**config.mk**
```make
export PLATFORM = ihp-sg13g2
export DESIGN_NAME = key_action_decoder
export DESIGN_NICKNAME = d
export VERILOG_FILES = /design/src/rtl/key_map_pkg.sv /design/src/rtl/key_repeat_fsm.sv /design/src/rtl/key_action_decoder.sv
export SDC_FILE = /design/constraint.sdc
export NUM_CORES = 1
export LEC_CHECK = 0
export BUFFER_PORTS_ARGS = -buffer_cell sg13g2_buf_2
export CAP_MARGIN = 5
export CORE_AREA = 18 18 81 84
export DETAILED_ROUTE_END_ITERATION = 8
export DIE_AREA = 0 0 99 102
export HOLD_SLACK_MARGIN = 0.1
export PLACE_DENSITY = 0.71
export SYNTH_ARGS = -nofsm -noshare
export SYNTH_HDL_FRONTEND = slang
export SYNTH_HIERARCHICAL = 1
export SYNTH_SLANG_ARGS = --single-unit
```
**constraint.sdc**
```tcl
create_clock -name clk -period 1.3 [get_ports clk]
set_clock_uncertainty 0.15 [all_clocks]
set_input_delay 0.13 -clock clk [delete_from_list [all_inputs] [get_ports clk]]
set_output_delay 0.13 -clock clk [all_outputs]
set_load 0.01 [all_outputs]
```
**src/rtl/key_map_pkg.sv**
```systemverilog
// Scan-code map, action indices and key FSM state type shared by the key action decoder.
package key_map_pkg;

    localparam int ACT_UP    = 0;
    localparam int ACT_DOWN  = 1;
    localparam int ACT_LEFT  = 2;
    localparam int ACT_RIGHT = 3;
    localparam int NUM_ACTS  = 4;

    localparam logic [7:0] SC_P0_UP    = 8'h1D;
    localparam logic [7:0] SC_P0_DOWN  = 8'h1B;
    localparam logic [7:0] SC_P0_LEFT  = 8'h1C;
    localparam logic [7:0] SC_P0_RIGHT = 8'h23;
    localparam logic [7:0] SC_P1_UP    = 8'h75;
    localparam logic [7:0] SC_P1_DOWN  = 8'h72;
    localparam logic [7:0] SC_P1_LEFT  = 8'h6B;
    localparam logic [7:0] SC_P1_RIGHT = 8'h74;

    localparam logic [7:0] SC_START = 8'h29;
    localparam logic [7:0] SC_PAUSE = 8'h4D;
    localparam logic [7:0] SC_ESC   = 8'h76;

    typedef enum logic [1:0] {IDLE, DELAY, REPEAT} key_state_e;

    function automatic logic [7:0] key_code(input int player, input int act);
        logic [7:0] code;
        case (act)
            ACT_UP:    code = (player == 0) ? SC_P0_UP    : SC_P1_UP;
            ACT_DOWN:  code = (player == 0) ? SC_P0_DOWN  : SC_P1_DOWN;
            ACT_LEFT:  code = (player == 0) ? SC_P0_LEFT  : SC_P1_LEFT;
            default:   code = (player == 0) ? SC_P0_RIGHT : SC_P1_RIGHT;
        endcase
        return code;
    endfunction

    // Player 1 uses the arrow cluster, which always carries the E0 prefix.
    function automatic logic key_needs_e0(input int player);
        return (player == 1);
    endfunction

endpackage

```
**src/rtl/key_repeat_fsm.sv**
```systemverilog
// Per-key make/break tracker with optional DAS/ARR auto-repeat (KEYDEC_AUTOREPEAT_EN).
module key_repeat_fsm
    import key_map_pkg::*;
#(
    parameter bit REPEAT_EN  = 1'b1,
    parameter int DAS_CYCLES = 20000000,
    parameter int ARR_CYCLES = 5000000,
    parameter int CNT_W      = 25
) (
    input  logic clk,
    input  logic rst,
    input  logic make,
    input  logic brk,
    input  logic hold_off,
    output logic pulse,
    output logic held
);

`ifdef KEYDEC_AUTOREPEAT_EN
    localparam bit USE_FSM = REPEAT_EN;
`else
    localparam bit USE_FSM = 1'b0;
`endif

    logic unused_cfg;
    assign unused_cfg = hold_off ^ REPEAT_EN ^ (DAS_CYCLES > 1) ^ (ARR_CYCLES > 0) ^ (CNT_W > 0);

    if (USE_FSM) begin : gen_rep
        key_state_e       state_q, state_d;
        logic [CNT_W-1:0] cnt_q, cnt_d;
        logic             pulse_q, pulse_d;
        logic             das_hit, arr_hit;

        assign das_hit = (cnt_q == CNT_W'(DAS_CYCLES - 1));
        assign arr_hit = (cnt_q == CNT_W'(ARR_CYCLES - 1));

        always_ff @(posedge clk) begin
            if (rst) begin
                state_q <= IDLE;
                cnt_q   <= '0;
                pulse_q <= 1'b0;
            end else begin
                state_q <= state_d;
                cnt_q   <= cnt_d;
                pulse_q <= pulse_d;
            end
        end

        // A paused key (hold_off) freezes both state and count until released.
        always_comb begin
            state_d = state_q;
            cnt_d   = cnt_q;
            case (state_q)
                IDLE: begin
                    if (make) begin
                        state_d = DELAY;
                        cnt_d   = '0;
                    end
                end
                DELAY: begin
                    if (brk) begin
                        state_d = IDLE;
                        cnt_d   = '0;
                    end else if (!hold_off) begin
                        if (das_hit) begin
                            state_d = REPEAT;
                            cnt_d   = '0;
                        end else begin
                            cnt_d = cnt_q + CNT_W'(1);
                        end
                    end
                end
                REPEAT: begin
                    if (brk) begin
                        state_d = IDLE;
                        cnt_d   = '0;
                    end else if (!hold_off) begin
                        cnt_d = arr_hit ? '0 : cnt_q + CNT_W'(1);
                    end
                end
                default: begin
                    state_d = IDLE;
                    cnt_d   = '0;
                end
            endcase
        end

        always_comb begin
            pulse_d = 1'b0;
            if (state_q == IDLE) begin
                pulse_d = make;
            end else if (!brk && !hold_off) begin
                pulse_d = (state_q == DELAY) ? das_hit : arr_hit;
            end
        end

        assign pulse = pulse_q;
        assign held  = (state_q != IDLE);
    end else begin : gen_plain
        logic held_q, held_d;
        logic pulse_q, pulse_d;

        always_comb begin
            held_d  = held_q;
            pulse_d = make & ~held_q;
            if (make) begin
                held_d = 1'b1;
            end else if (brk) begin
                held_d = 1'b0;
            end
        end

        always_ff @(posedge clk) begin
            if (rst) begin
                held_q  <= 1'b0;
                pulse_q <= 1'b0;
            end else begin
                held_q  <= held_d;
                pulse_q <= pulse_d;
            end
        end

        assign pulse = pulse_q;
        assign held  = held_q;
    end

endmodule

```
**src/rtl/key_action_decoder.sv**
```systemverilog
// Decodes PS/2 key events into registered per-player action pulses/held flags and global pulses.
// Auto-repeat with left/right arbitration is enabled by defining KEYDEC_AUTOREPEAT_EN.
module key_action_decoder
    import key_map_pkg::*;
#(
    parameter int NUM_PLAYERS = 2,
    parameter int DAS_CYCLES  = 20000000,
    parameter int ARR_CYCLES  = 5000000,
    parameter int CNT_W       = 25
) (
    input  logic                     clk,
    input  logic                     rst,
    input  logic [10:0]              key_event,
    output logic [4*NUM_PLAYERS-1:0] act_pulse,
    output logic [4*NUM_PLAYERS-1:0] act_held,
    output logic                     start_pulse,
    output logic                     pause_pulse,
    output logic                     esc_pulse
);

    logic       ev_valid, ev_e0, ev_brk;
    logic [7:0] ev_code;

    assign ev_valid = key_event[10];
    assign ev_e0    = key_event[9];
    assign ev_brk   = key_event[8];
    assign ev_code  = key_event[7:0];

    logic [4*NUM_PLAYERS-1:0] key_make, key_brk, hold_off;

    genvar gi, ga;
    for (gi = 0; gi < NUM_PLAYERS; gi++) begin : gen_player
        for (ga = 0; ga < NUM_ACTS; ga++) begin : gen_act
            logic hit;
            assign hit = ev_valid && (ev_code == key_code(gi, ga)) && (ev_e0 == key_needs_e0(gi));
            assign key_make[4*gi+ga] = hit & ~ev_brk;
            assign key_brk[4*gi+ga]  = hit & ev_brk;

            key_repeat_fsm #(
                .REPEAT_EN  (ga != ACT_UP),
                .DAS_CYCLES (DAS_CYCLES),
                .ARR_CYCLES (ARR_CYCLES),
                .CNT_W      (CNT_W)
            ) u_key (
                .clk      (clk),
                .rst      (rst),
                .make     (key_make[4*gi+ga]),
                .brk      (key_brk[4*gi+ga]),
                .hold_off (hold_off[4*gi+ga]),
                .pulse    (act_pulse[4*gi+ga]),
                .held     (act_held[4*gi+ga])
            );
        end

`ifdef KEYDEC_AUTOREPEAT_EN
        localparam int IL = 4*gi + ACT_LEFT;
        localparam int IR = 4*gi + ACT_RIGHT;
        logic left_new, right_new, left_eff, right_eff;
        logic right_newer_q, right_newer_d;

        // Use this cycle's make/break so the older key pauses on the same cycle the newer one starts.
        assign left_new      = key_make[IL] & ~act_held[IL];
        assign right_new     = key_make[IR] & ~act_held[IR];
        assign left_eff      = left_new  | (act_held[IL] & ~key_brk[IL]);
        assign right_eff     = right_new | (act_held[IR] & ~key_brk[IR]);
        assign right_newer_d = right_new ? 1'b1 : (left_new ? 1'b0 : right_newer_q);

        always_ff @(posedge clk) begin
            if (rst) begin
                right_newer_q <= 1'b0;
            end else begin
                right_newer_q <= right_newer_d;
            end
        end

        assign hold_off[4*gi+ACT_UP]   = 1'b0;
        assign hold_off[4*gi+ACT_DOWN] = 1'b0;
        assign hold_off[IL]            = right_eff & right_newer_d;
        assign hold_off[IR]            = left_eff & ~right_newer_d;
`else
        assign hold_off[4*gi +: 4] = 4'b0000;
`endif
    end

    logic glob_make;
    logic start_q, start_d, pause_q, pause_d, esc_q, esc_d;

    assign glob_make = ev_valid & ~ev_e0 & ~ev_brk;
    assign start_d   = glob_make && (ev_code == SC_START);
    assign pause_d   = glob_make && (ev_code == SC_PAUSE);
    assign esc_d     = glob_make && (ev_code == SC_ESC);

    always_ff @(posedge clk) begin
        if (rst) begin
            start_q <= 1'b0;
            pause_q <= 1'b0;
            esc_q   <= 1'b0;
        end else begin
            start_q <= start_d;
            pause_q <= pause_d;
            esc_q   <= esc_d;
        end
    end

    assign start_pulse = start_q;
    assign pause_pulse = pause_q;
    assign esc_pulse   = esc_q;

endmodule

```
* After elaboration in Yosys (flattened, before gate mapping)
Index checks and enable logic that the tools add are counted.
Storage, ports and cells: bits in registers 19, input bits 13, output and inout port bits 19, word-level logic and storage cells 109
Operators by class: equal/unequal tests 11, muxes and demuxes 16, bitwise operators 36, reductions and logical operators 27
Operators with widths (count):
- $eq A8 B7 Y1 const B | 6
- $and A1 B1 Y1 | 26
- $eq A8 B5 Y1 const B | 3
- $logic_and A1 B1 Y1 | 19
- $eq A8 B6 Y1 const B | 2
- $mux W1 | 16
- $reduce_bool A2 Y1 | 8
- $not A1 Y1 | 10

* Logic depth before layout (Yosys ltp)
Gate-level depths: netlist of run 1.
depth after elaboration 6, depth in mapped cells 5

* Modules after synthesis
The synthesis of run 1 kept the hierarchy.
Modules (own cells, without submodules):
- key_repeat_fsm | times used 8, cells each 7, area an instance 145.2 um2, seq. area each 98.0 um2
- key_action_decoder | times used 1, cells each 51, area an instance 591.5 um2, seq. area each 147.0 um2

* Least setup slack after synthesis of run 1
OpenSTA, ideal clock, no wires.
path kind input port to flip-flop, from in key_event[2], to reg gen_player[1].gen_act[2].u_key.gen_plain.pulse_q, setup time 0.129 ns, data arrival time 0.702 ns, required time 1.021 ns, slack 0.319 ns, stages 5, buffers on the path 0, cells stage by stage inv_1 nand3_1 nor4_1 inv_2 nor3_1
On the way: cells in the longest elaborated chain, start to end 5
Ends and longest elaborated chain:
- start, declared | line key_action_decoder.sv:13 | input logic [10:0] key_event,
- $eq A8 B7 Y1 | line key_action_decoder.sv:35 | assign hit = ev_valid && (ev_code == key_code(gi, ga)) && (ev_e0 == key_needs_e0(gi));
- $logic_and A1 B1 Y1 (2 in a row) | line key_action_decoder.sv:35
- $and A1 B1 Y1 | line key_action_decoder.sv:36 | assign key_make[4*gi+ga] = hit & ~ev_brk;
- named net key_make[6] | line key_action_decoder.sv:29 | logic [4*NUM_PLAYERS-1:0] key_make, key_brk, hold_off;
- $and A1 B1 Y1 | line key_repeat_fsm.sv:105 | pulse_d = make & ~held_q;
- end signal, assigned | line key_repeat_fsm.sv:119 | pulse_q <= pulse_d;
- end, declared | line key_repeat_fsm.sv:101 | logic pulse_q, pulse_d;
The timed path passes the listed nets, and every way through them passes these cells. A chain may end at the register's enable or synchronous reset.

* Worst setup path after layout of run 1
from in key_event[0], to reg gen_player[1].gen_act[1].u_key.gen_plain.held_q
On the way: cells in the longest elaborated chain, start to end 5
Ends and longest elaborated chain:
- $eq A8 B7 Y1 | line key_action_decoder.sv:35
- $logic_and A1 B1 Y1 (2 in a row) | line key_action_decoder.sv:35
- $and A1 B1 Y1 | line key_action_decoder.sv:37 | assign key_brk[4*gi+ga] = hit & ev_brk;
- named net key_brk[5] | line key_action_decoder.sv:29
- $reduce_bool A2 Y1 (no line)
- end signal, assigned | line key_repeat_fsm.sv:118 | held_q <= held_d;
- end, declared | line key_repeat_fsm.sv:100 | logic held_q, held_d;
The timed path passes the listed nets, and every way through them passes these cells.

==> out/summary.json, run 1 <==
{
  "slew_headroom_pct": 90.0,
  "cts_htree_levels": 2,
  "instances_no_fill": 171,
  "first_global_vias": 852,
  "dr.pass1.iters": 4,
  "synthesis.area_per_instance_um2": 16.5,
  "timing.final.hold_violations": 0,
  "floorplan.core_area_um2": 4010,
  "routed_wirelength_um": 3450,
  "drtAntennaViolNets": 0,
  "num_rows": 17,
  "route.detailed.drc": 0,
  "clk_slew_on_worst_s_h_paths_ns": 0.05,
  "period_minus_slack_ns": 1.30,
  "endpoint_kind": "flip-flop",
  "endpoint_arrival_time_on_the_critical_path_ns": 1.22,
  "worstRegToRegCells": 2,
  "finalSetupViolCount": 0,
  "final_max_slew_viol_count": 0,
  "critPathMaxFanout": 4,
  "routed_via_density": 5.06,
  "boundaryPins": 32,
  "maximum_number_of_pins_on_one_net_before_global_route_repair": 9,
  "diodes": 0,
  "place.detailed.instances": 149,
  "ctsLongestPathBuffers": 2,
  "die_w_um": 99,
  "yosysWarningCount": 11,
  "layout-drive-gt1-share_pct": 36.8,
  "globalRouteOverflowTotal": 0,
  "clock_tree_from_tritoncts": "done",
  "max-vdd-ir-drop_mv": 1.41,
  "max_fanout_violation_count": 0,
  "static-leakage-power_nw": 111,
  "total_power_w": 0.00107,
  "worstSkewPairLatency_ns": 0.19,
  "drv_cap": 0,
  "most_common_library_cell_in_the_layout_ignoring_fill_and_taps": "sg13g2_buf_2",
  "critPathRequiredTime_ns": 1.22,
  "place_hpwl_um": 2620,
  "syn2layout_area_growth_pct": 39.5,
  "timing.fmax_mhz": 771,
  "first_pass_grt_wire_length_um": 5180,
  "detailedRoute.firstIterationViolations": 104,
  "mostFrequentLayoutCells": "sg13g2_buf_2, sg13g2_dfrbpq_1, sg13g2_tiehi, sg13g2_nor3_1, sg13g2_dlygate4sd3_1",
  "grt_usage_pct": 4.85,
  "clockRootBuffer": "sg13g2_buf_2",
  "outcome": "finished, final reports clean",
  "wl_cell_um": 20.2,
  "die_area_um2": 10100,
  "power-per-cell-area_nw_per_um2": 439,
  "cts-buffers-inserted": 5,
  "tapcell.inserted": 0,
  "num-nets-final": 185,
  "postSynthCellCount": 106,
  "die_height_um": 102,
  "gp_congestion": 0.566,
  "effective_utilization_at_floorplan_pct": 43.5,
  "postPlaceCellArea_um2": 2110,
  "portBuffers": 31,
  "grt_antenna_before_repair": 0,
  "worstMarginPinSlew_ns": 0.250,
  "criticalPathCategory": "primary input to flip-flop",
  "layout.cell_area.non_filler_um2": 2430,
  "final.setup.tns_ns": 0,
  "fin_crit_sh_pct": 99.8,
  "routed-via-count": 866,
  "syn_area_um2": 1750,
  "clkSinkCount": 19,
  "fill_cells": 217,
  "critical_path.startpoint_type": "primary input",
  "hold_class": "primary input to flip-flop",
  "hold_path_depth": 4
}
==> area by class of cell <==
type | count | area (um2) | area share (%)
tie | 19 | 138 | 5.66
clock inverter | 1 | 5.44 | 0.224
clock buffer | 5 | 45.4 | 1.86
inverter | 9 | 63.5 | 2.61
multi-input combinational | 69 | 726 | 29.8
timing repair buffer | 49 | 526 | 21.6
sequential | 19 | 931 | 38.2
==> critical path: stages <==
cell	delay, ns
sg13g2_buf_2	0.07
sg13g2_dlygate4sd3_1	0.39
sg13g2_nor2b_1	0.08
sg13g2_nand4_1	0.15
sg13g2_buf_2	0.12
sg13g2_nor4_1	0.11
sg13g2_nand2b_1	0.11
sg13g2_a21oi_2	0.05
==> flip-flops by register name, indices dropped and copies added (netlist names) <==
signal and flops:
start_pulse 1, gen_player.gen_act.u_key/pulse 8, gen_player.gen_act.u_key/held 8, esc_pulse 1
pause_pulse 1
==> where the power goes <==
part	switching, W	total (W)	internal (W)
Combinational	0.0000424	0.0000837	0.0000414
Sequential	0.0000000816	0.000786	0.000786
Clock	0.000121	0.000200	0.0000786
Total	0.000163	0.00107	0.000906
==> routing by layer <==
layer | GRT usage (%) | wire (um) | vias up
Metal1 | - | - | 481
Metal4 | 0.141 | 70 | 0
Metal3 | 6.99 | 1360 | 16
Metal2 | 12.9 | 2020 | 369
Metal5 | 0 | 0 | -
==> final timing paths <==
check	from	slack, ns	end
setup reg to reg	gen_player[1].gen_act[2].u_key/held$_SDFFE_PP0P_	0.66	gen_player[1].gen_act[2].u_key/held$_SDFFE_PP0P_
hold reg to reg	gen_player[1].gen_act[1].u_key/held$_SDFFE_PP0P_	0.13	gen_player[1].gen_act[1].u_key/pulse$_SDFF_PP0_
hold / removal	key_event[2]	0.11	gen_player[1].gen_act[1].u_key/held$_SDFFE_PP0P_
setup / recovery	key_event[0]	0.003	gen_player[1].gen_act[1].u_key/held$_SDFFE_PP0P_
==> repair_timing <==
action | CTS | global route
hold buffers | 12 | 0
endpoints found under the setup margin | 0 | 9
setup buffers | 0 | 4
endpoints found under the hold margin | 13 | 0
resized for setup | 0 | 8
==> metrics by stage <==
stage | util [%] | worst slack [ns] | hold WS (ns)
after CTS | 58.9 | 0.0173 | 0.0909
after floorplan | - | 0.319 | 0.0299
after detailed placement | 52.7 | 0.115 | 0.117
final | 60.7 | 0.00267 | 0.111
after global placement | 52.7 | 0.150 | 0.106
after global routing | 60.7 | -0.0434 | 0.111
Power figures use the tool's default switching activity.
==> run 2, diff against run 1 <==
--- a/config.mk
+++ b/config.mk
@@ -7,11 +7,13 @@
 export LEC_CHECK = 0
 export BUFFER_PORTS_ARGS = -buffer_cell sg13g2_buf_2
 export CAP_MARGIN = 5
-export CORE_AREA = 18 18 81 84
+export CELL_PAD_IN_SITES_DETAIL_PLACEMENT = 1
+export CELL_PAD_IN_SITES_GLOBAL_PLACEMENT = 2
+export CORE_MARGIN = 24
+export CORE_UTILIZATION = 32
 export DETAILED_ROUTE_END_ITERATION = 8
-export DIE_AREA = 0 0 99 102
 export HOLD_SLACK_MARGIN = 0.1
-export PLACE_DENSITY = 0.71
+export PLACE_DENSITY_LB_ADDON = 0.1
 export SYNTH_ARGS = -nofsm -noshare
 export SYNTH_HDL_FRONTEND = slang
 export SYNTH_HIERARCHICAL = 1
==> run 2 against run 1 <==
Against the previous run: clock-buffer cell count did not move; cell count down 0.58%; non-clock buffer count fell by 1; highest routed layer unchanged; power is 8.1% higher; routed wire length grew 15%.
==> out/summary.json, run 2 (synthesized netlist as in run 1, its figures left out) <==
{
  "endpoint_arrival_time_on_the_critical_path": {"value": 1.14, "unit": "ns", "change": "-0.08 ns"},
  "globalRouteOverflowTotal": {"value": 0, "change": "unchanged"},
  "timing.fmax": {"value": 803, "unit": "MHz", "change": "+4.2%"},
  "grt_usage": {"value": 3.94, "unit": "%", "change": "-0.91 points"},
  "place.detailed.instances": {"value": 149, "change": "unchanged"},
  "postPlaceCellArea": {"value": 2110, "unit": "um2", "change": "unchanged"},
  "drtAntennaViolNets": {"value": 0, "change": "unchanged"},
  "max_fanout_violation_count": {"value": 0, "change": "unchanged"},
  "timing.critical_path.slowest_cell_delay": {"value": 0.38, "unit": "ns", "change": "about the same"},
  "instances_no_fill": {"value": 170, "change": "-0.58%"},
  "fin_crit_sh": {"value": 95.8, "unit": "%", "change": "-4.0 points"},
  "detailedRoute.firstIterationViolations": {"value": 79, "change": "-24%"},
  "criticalPathCategory": "primary input to flip-flop",
  "sequential_area": {"value": 931, "unit": "um2", "change": "unchanged"},
  "num-nets-final": {"value": 184, "change": "-0.54%"},
  "grt_setup_unrepaired": "true",
  "maximum_number_of_pins_on_one_net_before_global_route_repair": {"value": 9, "change": "unchanged"},
  "floorplan.core_area": {"value": 5000, "unit": "um2", "change": "+25%"},
  "worstMarginPinSlew": {"value": 0.270, "unit": "ns", "change": "+0.0198 ns"},
  "clkSinkCount": {"value": 19, "change": "unchanged"},
  "power-per-cell-area": {"value": 478, "unit": "nW/um2", "change": "+8.9%"},
  "endpoint_kind": "flip-flop",
  "cts_htree_levels": {"value": 2, "change": "unchanged"},
  "boundaryPins": {"value": 32, "change": "unchanged"},
  "grt_antenna_before_repair": {"value": 0, "change": "unchanged"},
  "timing.critical_path.slowest_stage_cell": "sg13g2_dlygate4sd3_1",
  "whs_endpoint": "start_pulse$_SDFF_PP0_",
  "path_buf_inv": {"value": 3, "change": "unchanged"},
  "effective_utilization_at_floorplan": {"value": 34.9, "unit": "%", "change": "-8.6 points"},
  "first_global_vias": {"value": 967, "change": "+13%"},
  "finalSetupViolCount": {"value": 0, "change": "unchanged"},
  "cts-buffers-inserted": {"value": 5, "change": "unchanged"},
  "syn2layout_area_growth_pct": 38.5,
  "die_area": {"value": 14800, "unit": "um2", "change": "+47%"},
  "outcome": "finished, final reports clean",
  "gp_congestion": {"value": 0.478, "change": "-16%"},
  "max-vdd-ir-drop": {"value": 2.87, "unit": "mV", "change": "+100%"},
  "multi_input_comb_area": {"value": 715, "unit": "um2", "change": "-1.5%"},
  "worstRegToRegCells": {"value": 2, "change": "unchanged"},
  "clockRootBuffer": "sg13g2_buf_4",
  "diodes": {"value": 0, "change": "unchanged"},
  "critPathRequiredTime": {"value": 1.20, "unit": "ns", "change": "-0.02 ns"},
  "portBuffers": {"value": 31, "change": "unchanged"},
  "route.detailed.drc": {"value": 0, "change": "unchanged"},
  "die_w": {"value": 122, "unit": "um", "change": "+23%"},
  "dr.pass1.iters": {"value": 3, "change": "-1"},
  "worstSkewPairLatency": {"value": 0.18, "unit": "ns", "change": "about the same"},
  "reg2reg_to": "gen_player[1].gen_act[1].u_key/held$_SDFFE_PP0P_",
  "mostFrequentLayoutCells": "sg13g2_buf_2, sg13g2_dfrbpq_1, sg13g2_tiehi, sg13g2_nor3_1, sg13g2_nand2b_1",
  "timing.final.hold_violations": {"value": 0, "change": "unchanged"},
  "hold_class": "primary input to flip-flop",
  "static-leakage-power": {"value": 158, "unit": "nW", "change": "+42%"},
  "post_route_utilization": {"value": 48.4, "unit": "%", "change": "-12 points"},
  "first_pass_grt_wire_length": {"value": 6240, "unit": "um", "change": "+20%"},
  "die_height": {"value": 122, "unit": "um", "change": "+19%"},
  "rrSetupSlack": {"value": 0.66, "unit": "ns", "change": "about the same"},
  "most_common_library_cell_in_the_layout_ignoring_fill_and_taps": "sg13g2_buf_2",
  "layout-drive-gt1-share": {"value": 35.3, "unit": "%", "change": "-1.5 points"},
  "hold_path_depth": {"value": 4, "change": "unchanged"},
  "num_rows": {"value": 18, "change": "+1"},
  "layout.cell_area.non_filler": {"value": 2420, "unit": "um2", "change": "-0.74%"},
  "clk_slew_on_worst_s_h_paths": {"value": 0.04, "unit": "ns", "change": "about the same"},
  "tapcell.inserted": {"value": 0, "change": "unchanged"},
  "slew_headroom": {"value": 89.2, "unit": "%", "change": "-0.79 points"},
  "worst_hold_startpoint": "key_event[0]",
  "routed-via-count": {"value": 854, "change": "-1.4%"},
  "place_hpwl": {"value": 3020, "unit": "um", "change": "+15%"},
  "routed_via_density": {"value": 5.02, "change": "-0.81%"},
  "routed_wirelength": {"value": 3960, "unit": "um", "change": "+15%"},
  "critPathMaxFanout": {"value": 3, "change": "-1"},
  "critical_path.top_delay_family": "buffers and inverters",
  "ctsLongestPathBuffers": {"value": 2, "change": "unchanged"},
  "drv_cap": {"value": 0, "change": "unchanged"},
  "critical_path.startpoint_type": "primary input",
  "fill_cells": {"value": 354, "change": "+63%"},
  "cells_along_the_critical_path": "buf_2 -> nor2_1 -> dlygate4sd3_1 -> nand3b_1 -> nor4_2 -> inv_2 -> nor3_1",
  "clock_tree_from_tritoncts": "done",
  "final_max_slew_viol_count": {"value": 0, "change": "unchanged"},
  "period_minus_slack": {"value": 1.25, "unit": "ns", "change": "-0.0522 ns"},
  "wl_cell": {"value": 23.3, "unit": "um", "change": "+16%"},
  "startpoint_of_the_most_critical_register_to_register_path": "gen_player[1].gen_act[1].u_key/held$_SDFFE_PP0P_"
}
==> run 2: tightest hold or removal path, cell delays in order <==
cell	delay [ns]
sg13g2_buf_2	0.07
sg13g2_nor2b_1	0.09
sg13g2_nand3_1	0.06
sg13g2_nor3_1	0.04
==> run 2: worst max-delay path by stage <==
| stage | to | cells past startpoint | start | slack, ns |
|---|---|---|---|---|
| after floorplan | gen_player[1].gen_act[2].u_key/pulse$_SDFF_PP0_ | 5 | key_event[2] | 0.32 |
| after global placement | gen_player[1].gen_act[2].u_key/pulse$_SDFF_PP0_ | 6 | key_event[2] | 0.09 |
| after detailed placement | gen_player[0].gen_act[3].u_key/pulse$_SDFF_PP0_ | 6 | key_event[2] | 0.06 |
| after CTS | gen_player[1].gen_act[0].u_key/pulse$_SDFF_PP0_ | 7 | key_event[1] | 0.008 |
| after global routing | gen_player[0].gen_act[2].u_key/pulse$_SDFF_PP0_ | 8 | key_event[3] | -0.007 |
| final | gen_player[0].gen_act[3].u_key/pulse$_SDFF_PP0_ | 7 | key_event[7] | 0.05 |
==> run 2: area by class of cell <==
cell class / instances / area share (%)
repair buffers: 48 / 20.3
flip-flops and latches: 19 / 38.5
clock inverters: 1 / 0.225
multi-input cells: 69 / 29.6
clock buffers: 5 / 3.00
inverters: 9 / 2.63
tie cells: 19 / 5.71
==> run 2: power by group <==
| group | internal (W) | switching [W] |
|---|---|---|
| combinational | 0.0000361 | 0.0000422 |
| sequential | 0.000789 | 0.0000000843 |
| clock | 0.000144 | 0.000144 |
==> run 2: timing repair <==
action,in CTS,in global routing
hold endpoints to repair,9,0
gates resized for setup,0,4
hold buffers,9,0
endpoints found under the setup margin,0,11
setup buffers,0,6
==> run 2: per-layer routing <==
layer | global-route usage, % | share of wire, % | vias up | routed length, um
Metal1 | - | - | 480 | -
Metal2 | 10.6 | 58 | 370 | 2310
Metal3 | 5.73 | 41 | 4 | 1630
Metal4 | 0 | 0.50 | 0 | 20
Metal5 | 0 | 0 | - | 0
==> run 2: per-stage QoR <==
stage	hold slack [ns]	TNS, ns	total power, W	setup WS, ns
4_1_cts	0.0607	0	0.00116	0.00837
2_1_floorplan	0.0299	0	0.000824	0.319
3_5_place_dp	0.118	0	0.000857	0.0587
5_1_grt	0.101	-0.0200	0.00120	-0.00703
3_3_place_gp	0.112	0	0.000856	0.0921
6_report	0.0851	0	0.00116	0.0549
==> run 3, diff against run 2 <==
--- a/config.mk
+++ b/config.mk
@@ -5,12 +5,13 @@
 export SDC_FILE = /design/constraint.sdc
 export NUM_CORES = 1
 export LEC_CHECK = 0
+export ABC_AREA = 1
 export BUFFER_PORTS_ARGS = -buffer_cell sg13g2_buf_2
 export CAP_MARGIN = 5
 export CELL_PAD_IN_SITES_DETAIL_PLACEMENT = 1
 export CELL_PAD_IN_SITES_GLOBAL_PLACEMENT = 2
 export CORE_MARGIN = 24
-export CORE_UTILIZATION = 32
+export CORE_UTILIZATION = 33
 export DETAILED_ROUTE_END_ITERATION = 8
 export HOLD_SLACK_MARGIN = 0.1
 export PLACE_DENSITY_LB_ADDON = 0.1
==> constraint.sdc (replaced) <==
create_clock -name clk -period 1.3 [get_ports clk]
set_clock_uncertainty 0.15 [all_clocks]
set_input_delay 0.13 -clock clk [delete_from_list [all_inputs] [get_ports clk]]
set_output_delay 0.13 -clock clk [all_outputs]
set_load 0.005 [all_outputs]
==> run 3 against run 2 <==
Against the previous run: die area is 6.7% higher; clock power is 6% lower; global-route usage is 0.16 points lower; critical path depth is 2 higher; sequential share of layout area is 4.2 points lower; via count is 8.1% higher; power is 0.72% lower; sequential power hardly changed; design area is 12% higher; first-iteration DRC count is 32% lower; synthesized cell count is 26% higher; utilization is 0.24 points higher; largest cell class unchanged; highest routed layer unchanged.
==> out/summary.json, run 3 <==
{
  "fill_cells": {"value": 402, "change": "+14%"},
  "endpoint_arrival_time_on_the_critical_path": {"value": 1.18, "unit": "ns", "change": "+0.04 ns"},
  "p_comb_share": {"value": 7.5, "unit": "%", "change": "+0.7 points"},
  "timing.critical_path.slowest_cell_delay": {"value": 0.36, "unit": "ns", "change": "-0.02 ns"},
  "place_hpwl": {"value": 3290, "unit": "um", "change": "+9.0%"},
  "die_height": {"value": 126, "unit": "um", "change": "+3.3%"},
  "die_area": {"value": 15800, "unit": "um2", "change": "+6.7%"},
  "portBuffers": {"value": 31, "change": "unchanged"},
  "power_frac_clock": {"value": 23.6, "unit": "%", "change": "-1.4 points"},
  "p_sw_share": {"value": 15.2, "unit": "%", "change": "-0.95 points"},
  "hold_class": "primary input to flip-flop",
  "worst_slack": {"value": 0.0306, "unit": "ns", "change": "-0.0243 ns"},
  "worstSkewPairLatency": {"value": 0.18, "unit": "ns", "change": "about the same"},
  "mostFrequentLayoutCells": "sg13g2_buf_2, sg13g2_dfrbpq_1, sg13g2_tiehi, sg13g2_nand2_1, sg13g2_nor3_2",
  "place.detailed.instances": {"value": 177, "change": "+19%"},
  "tapcell.inserted": {"value": 0, "change": "unchanged"},
  "internal-power": {"value": 0.000973, "unit": "W", "change": "+0.41%"},
  "grt_setup_unrepaired": "true",
  "clockRootBuffer": "sg13g2_buf_4",
  "first_global_vias": {"value": 1032, "change": "+6.7%"},
  "wl_cell": {"value": 21.0, "unit": "um", "change": "-10%"},
  "routed_wirelength": {"value": 4130, "unit": "um", "change": "+4.3%"},
  "cts_htree_levels": {"value": 2, "change": "unchanged"},
  "floorplan.core_area": {"value": 5580, "unit": "um2", "change": "+12%"},
  "outcome": "finished, final reports clean",
  "num-nets-final": {"value": 211, "change": "+15%"},
  "cts-buffers-inserted": {"value": 5, "change": "unchanged"},
  "final.setup.tns": {"value": 0, "unit": "ns", "change": "unchanged"},
  "timing.final.hold_violations": {"value": 0, "change": "unchanged"},
  "hold_path_depth": {"value": 5, "change": "+1"},
  "p_switching": {"value": 0.000174, "unit": "W", "change": "-6.5%"},
  "finalHoldWorstSlack": {"value": 0.120, "unit": "ns", "change": "+0.0346 ns"},
  "instances_no_fill": {"value": 197, "change": "+16%"},
  "layout-drive-gt1-share": {"value": 45.7, "unit": "%", "change": "+10 points"},
  "die_w": {"value": 126, "unit": "um", "change": "+3.3%"},
  "route.detailed.drc": {"value": 0, "change": "unchanged"},
  "worstMarginPinSlew": {"value": 0.204, "unit": "ns", "change": "-0.0660 ns"},
  "endpoint_kind": "flip-flop",
  "detailedRoute.firstIterationViolations": {"value": 54, "change": "-32%"},
  "timing.critical_path.slowest_stage_cell": "sg13g2_dlygate4sd3_1",
  "whs_endpoint": "esc_pulse$_SDFF_PP0_",
  "clk_slew_on_worst_s_h_paths": {"value": 0.04, "unit": "ns", "change": "about the same"},
  "critPathMaxFanout": {"value": 3, "change": "unchanged"},
  "grt_usage": {"value": 3.78, "unit": "%", "change": "-0.16 points"},
  "worst_hold_startpoint": "key_event[4]",
  "syn_area": {"value": 2000, "unit": "um2", "change": "+15%"},
  "critPathRequiredTime": {"value": 1.21, "unit": "ns", "change": "about the same"},
  "routed-via-count": {"value": 923, "change": "+8.1%"},
  "most_common_library_cell_in_the_layout_ignoring_fill_and_taps": "sg13g2_buf_2",
  "critical_path.startpoint_type": "primary input",
  "criticalPathCategory": "primary input to flip-flop",
  "static-leakage-power": {"value": 176, "unit": "nW", "change": "+11%"},
  "ctsLongestPathBuffers": {"value": 2, "change": "unchanged"},
  "first_pass_grt_wire_length": {"value": 6490, "unit": "um", "change": "+3.9%"},
  "seqPwrFrac": {"value": 68.8, "unit": "%", "change": "+0.5 points"},
  "maximum_number_of_pins_on_one_net_before_global_route_repair": {"value": 9, "change": "unchanged"},
  "rrSetupSlack": {"value": 0.68, "unit": "ns", "change": "+0.02 ns"},
  "power-per-cell-area": {"value": 423, "unit": "nW/um2", "change": "-12%"},
  "syn2layout_area_growth_pct": 35.6,
  "max-vdd-ir-drop": {"value": 4.05, "unit": "mV", "change": "+41%"},
  "boundaryPins": {"value": 32, "change": "unchanged"},
  "globalRouteOverflowTotal": {"value": 0, "change": "unchanged"},
  "synthesis.area_per_instance": {"value": 14.9, "unit": "um2", "change": "-9.3%"},
  "grt_antenna_before_repair": {"value": 0, "change": "unchanged"},
  "routed_via_density": {"value": 4.69, "change": "-6.7%"},
  "worstRegToRegCells": {"value": 2, "change": "unchanged"},
  "gp_congestion": {"value": 0.489, "change": "+2.2%"},
  "effective_utilization_at_floorplan": {"value": 35.8, "unit": "%", "change": "+0.90 points"},
  "max_fanout_violation_count": {"value": 0, "change": "unchanged"},
  "diodes": {"value": 0, "change": "unchanged"},
  "dr.pass1.iters": {"value": 4, "change": "+1"},
  "finalSetupViolCount": {"value": 0, "change": "unchanged"},
  "wl_metal2": {"value": 2430, "unit": "um", "change": "+5.1%"},
  "drtAntennaViolNets": {"value": 0, "change": "unchanged"},
  "timing.fmax": {"value": 788, "unit": "MHz", "change": "-1.9%"},
  "metal3_length": {"value": 1660, "unit": "um", "change": "+2.0%"},
  "metal4WireLength": {"value": 39, "unit": "um", "change": "+95%"},
  "startpoint_of_the_most_critical_register_to_register_path": "gen_player[0].gen_act[3].u_key/held$_SDFFE_PP0P_",
  "dp_slack": {"value": 0.153, "unit": "ns", "change": "+0.0945 ns"},
  "reg2reg_to": "gen_player[0].gen_act[3].u_key/held$_SDFFE_PP0P_",
  "drv_cap": {"value": 0, "change": "unchanged"},
  "postSynthCellCount": {"value": 134, "change": "+26%"},
  "period_minus_slack": {"value": 1.27, "unit": "ns", "change": "+0.0243 ns"},
  "cells_along_the_critical_path": "dlygate4sd3_1 -> buf_2 -> inv_1 -> nand2_1 -> nor2_1 -> nand2_1 -> nor3_1 -> inv_2 -> nor3_2",
  "clock_tree_from_tritoncts": "done",
  "slew_headroom": {"value": 91.9, "unit": "%", "change": "+2.6 points"},
  "num_rows": {"value": 19, "change": "+1"},
  "worst_path_most_repeated_cell": "sg13g2_nand2_1",
  "fin_crit_sh": {"value": 97.6, "unit": "%", "change": "+1.9 points"},
  "post_route_utilization": {"value": 48.6, "unit": "%", "change": "+0.24 points"},
  "clkSinkCount": {"value": 19, "change": "unchanged"},
  "final_max_slew_viol_count": {"value": 0, "change": "unchanged"},
  "yosysWarningCount": {"value": 11, "change": "unchanged"}
}
-- run 3: what timing repair did --
item                       4_1_cts  5_1_grt
setup endpoints to repair        0       11
resized for setup                0        8
hold endpoints to repair        12        2
hold buffers                    10        2
setup buffers                    0        2
-- run 3: power by group through the flow --
stage	clock network, W	registers [W]	logic (W)
finish	0.000271	0.000790	0.0000864
global route	0.000316	0.000788	0.0000956
CTS	0.000285	0.000789	0.0000791
detailed placement	0	0.000799	0.0000605
global placement	0	0.000799	0.0000597
floorplan	0	0.000799	0.0000294
-- run 3: worst max-delay path, delay by kind of cell --
family / cells / cell delay, ns
AND/OR/NAND/NOR: 5 / 0.50
buffers and inverters: 4 / 0.56
-- run 3: layout make-up --
cell class | instances | area [um2] | share of cell area (%)
Inverter | 28 | 214 | 7.89
Timing Repair Buffer | 48 | 521 | 19.2
Clock inverter | 1 | 5.44 | 0.201
Clock buffer | 5 | 72.6 | 2.67
Sequential cell | 19 | 931 | 34.3
Multi-Input combinational cell | 77 | 833 | 30.7
Tie cell | 19 | 138 | 5.08
-- run 3: per-layer routing --
metal | share of wire (%) | global-route usage [%] | vias to the layer above
Metal5 | 0 | 0 | -
Metal1 | - | - | 529
Metal2 | 59 | 9.58 | 386
Metal3 | 40 | 5.95 | 8
Metal4 | 0.94 | 0 | 0
-- run 3: how the worst max path moves through the flow --
stage | from | to | slack [ns] | cells past startpoint
2_1_floorplan | key_event[10] | gen_player[0].gen_act[0].u_key/held$_SDFFE_PP0P_ | 0.36 | 7
3_3_place_gp | key_event[10] | gen_player[0].gen_act[1].u_key/held$_SDFFE_PP0P_ | 0.17 | 8
3_5_place_dp | key_event[10] | gen_player[0].gen_act[1].u_key/held$_SDFFE_PP0P_ | 0.15 | 8
4_1_cts | key_event[7] | gen_player[0].gen_act[1].u_key/held$_SDFFE_PP0P_ | 0.01 | 8
5_1_grt | key_event[3] | gen_player[1].gen_act[3].u_key/held$_SDFFE_PP0P_ | -0.05 | 9
6_report | key_event[7] | gen_player[1].gen_act[1].u_key/pulse$_SDFF_PP0_ | 0.03 | 9
-- run 3: stage by stage --
| step | area, um2 | power (W) |
|---|---|---|
| 2_1_floorplan | 2070 | 0.000828 |
| 3_3_place_gp | 2360 | 0.000859 |
| 3_5_place_dp | 2360 | 0.000860 |
| 4_1_cts | 2600 | 0.00115 |
| 5_1_grt | 2710 | 0.00120 |
| 6_report | 2710 | 0.00115 |
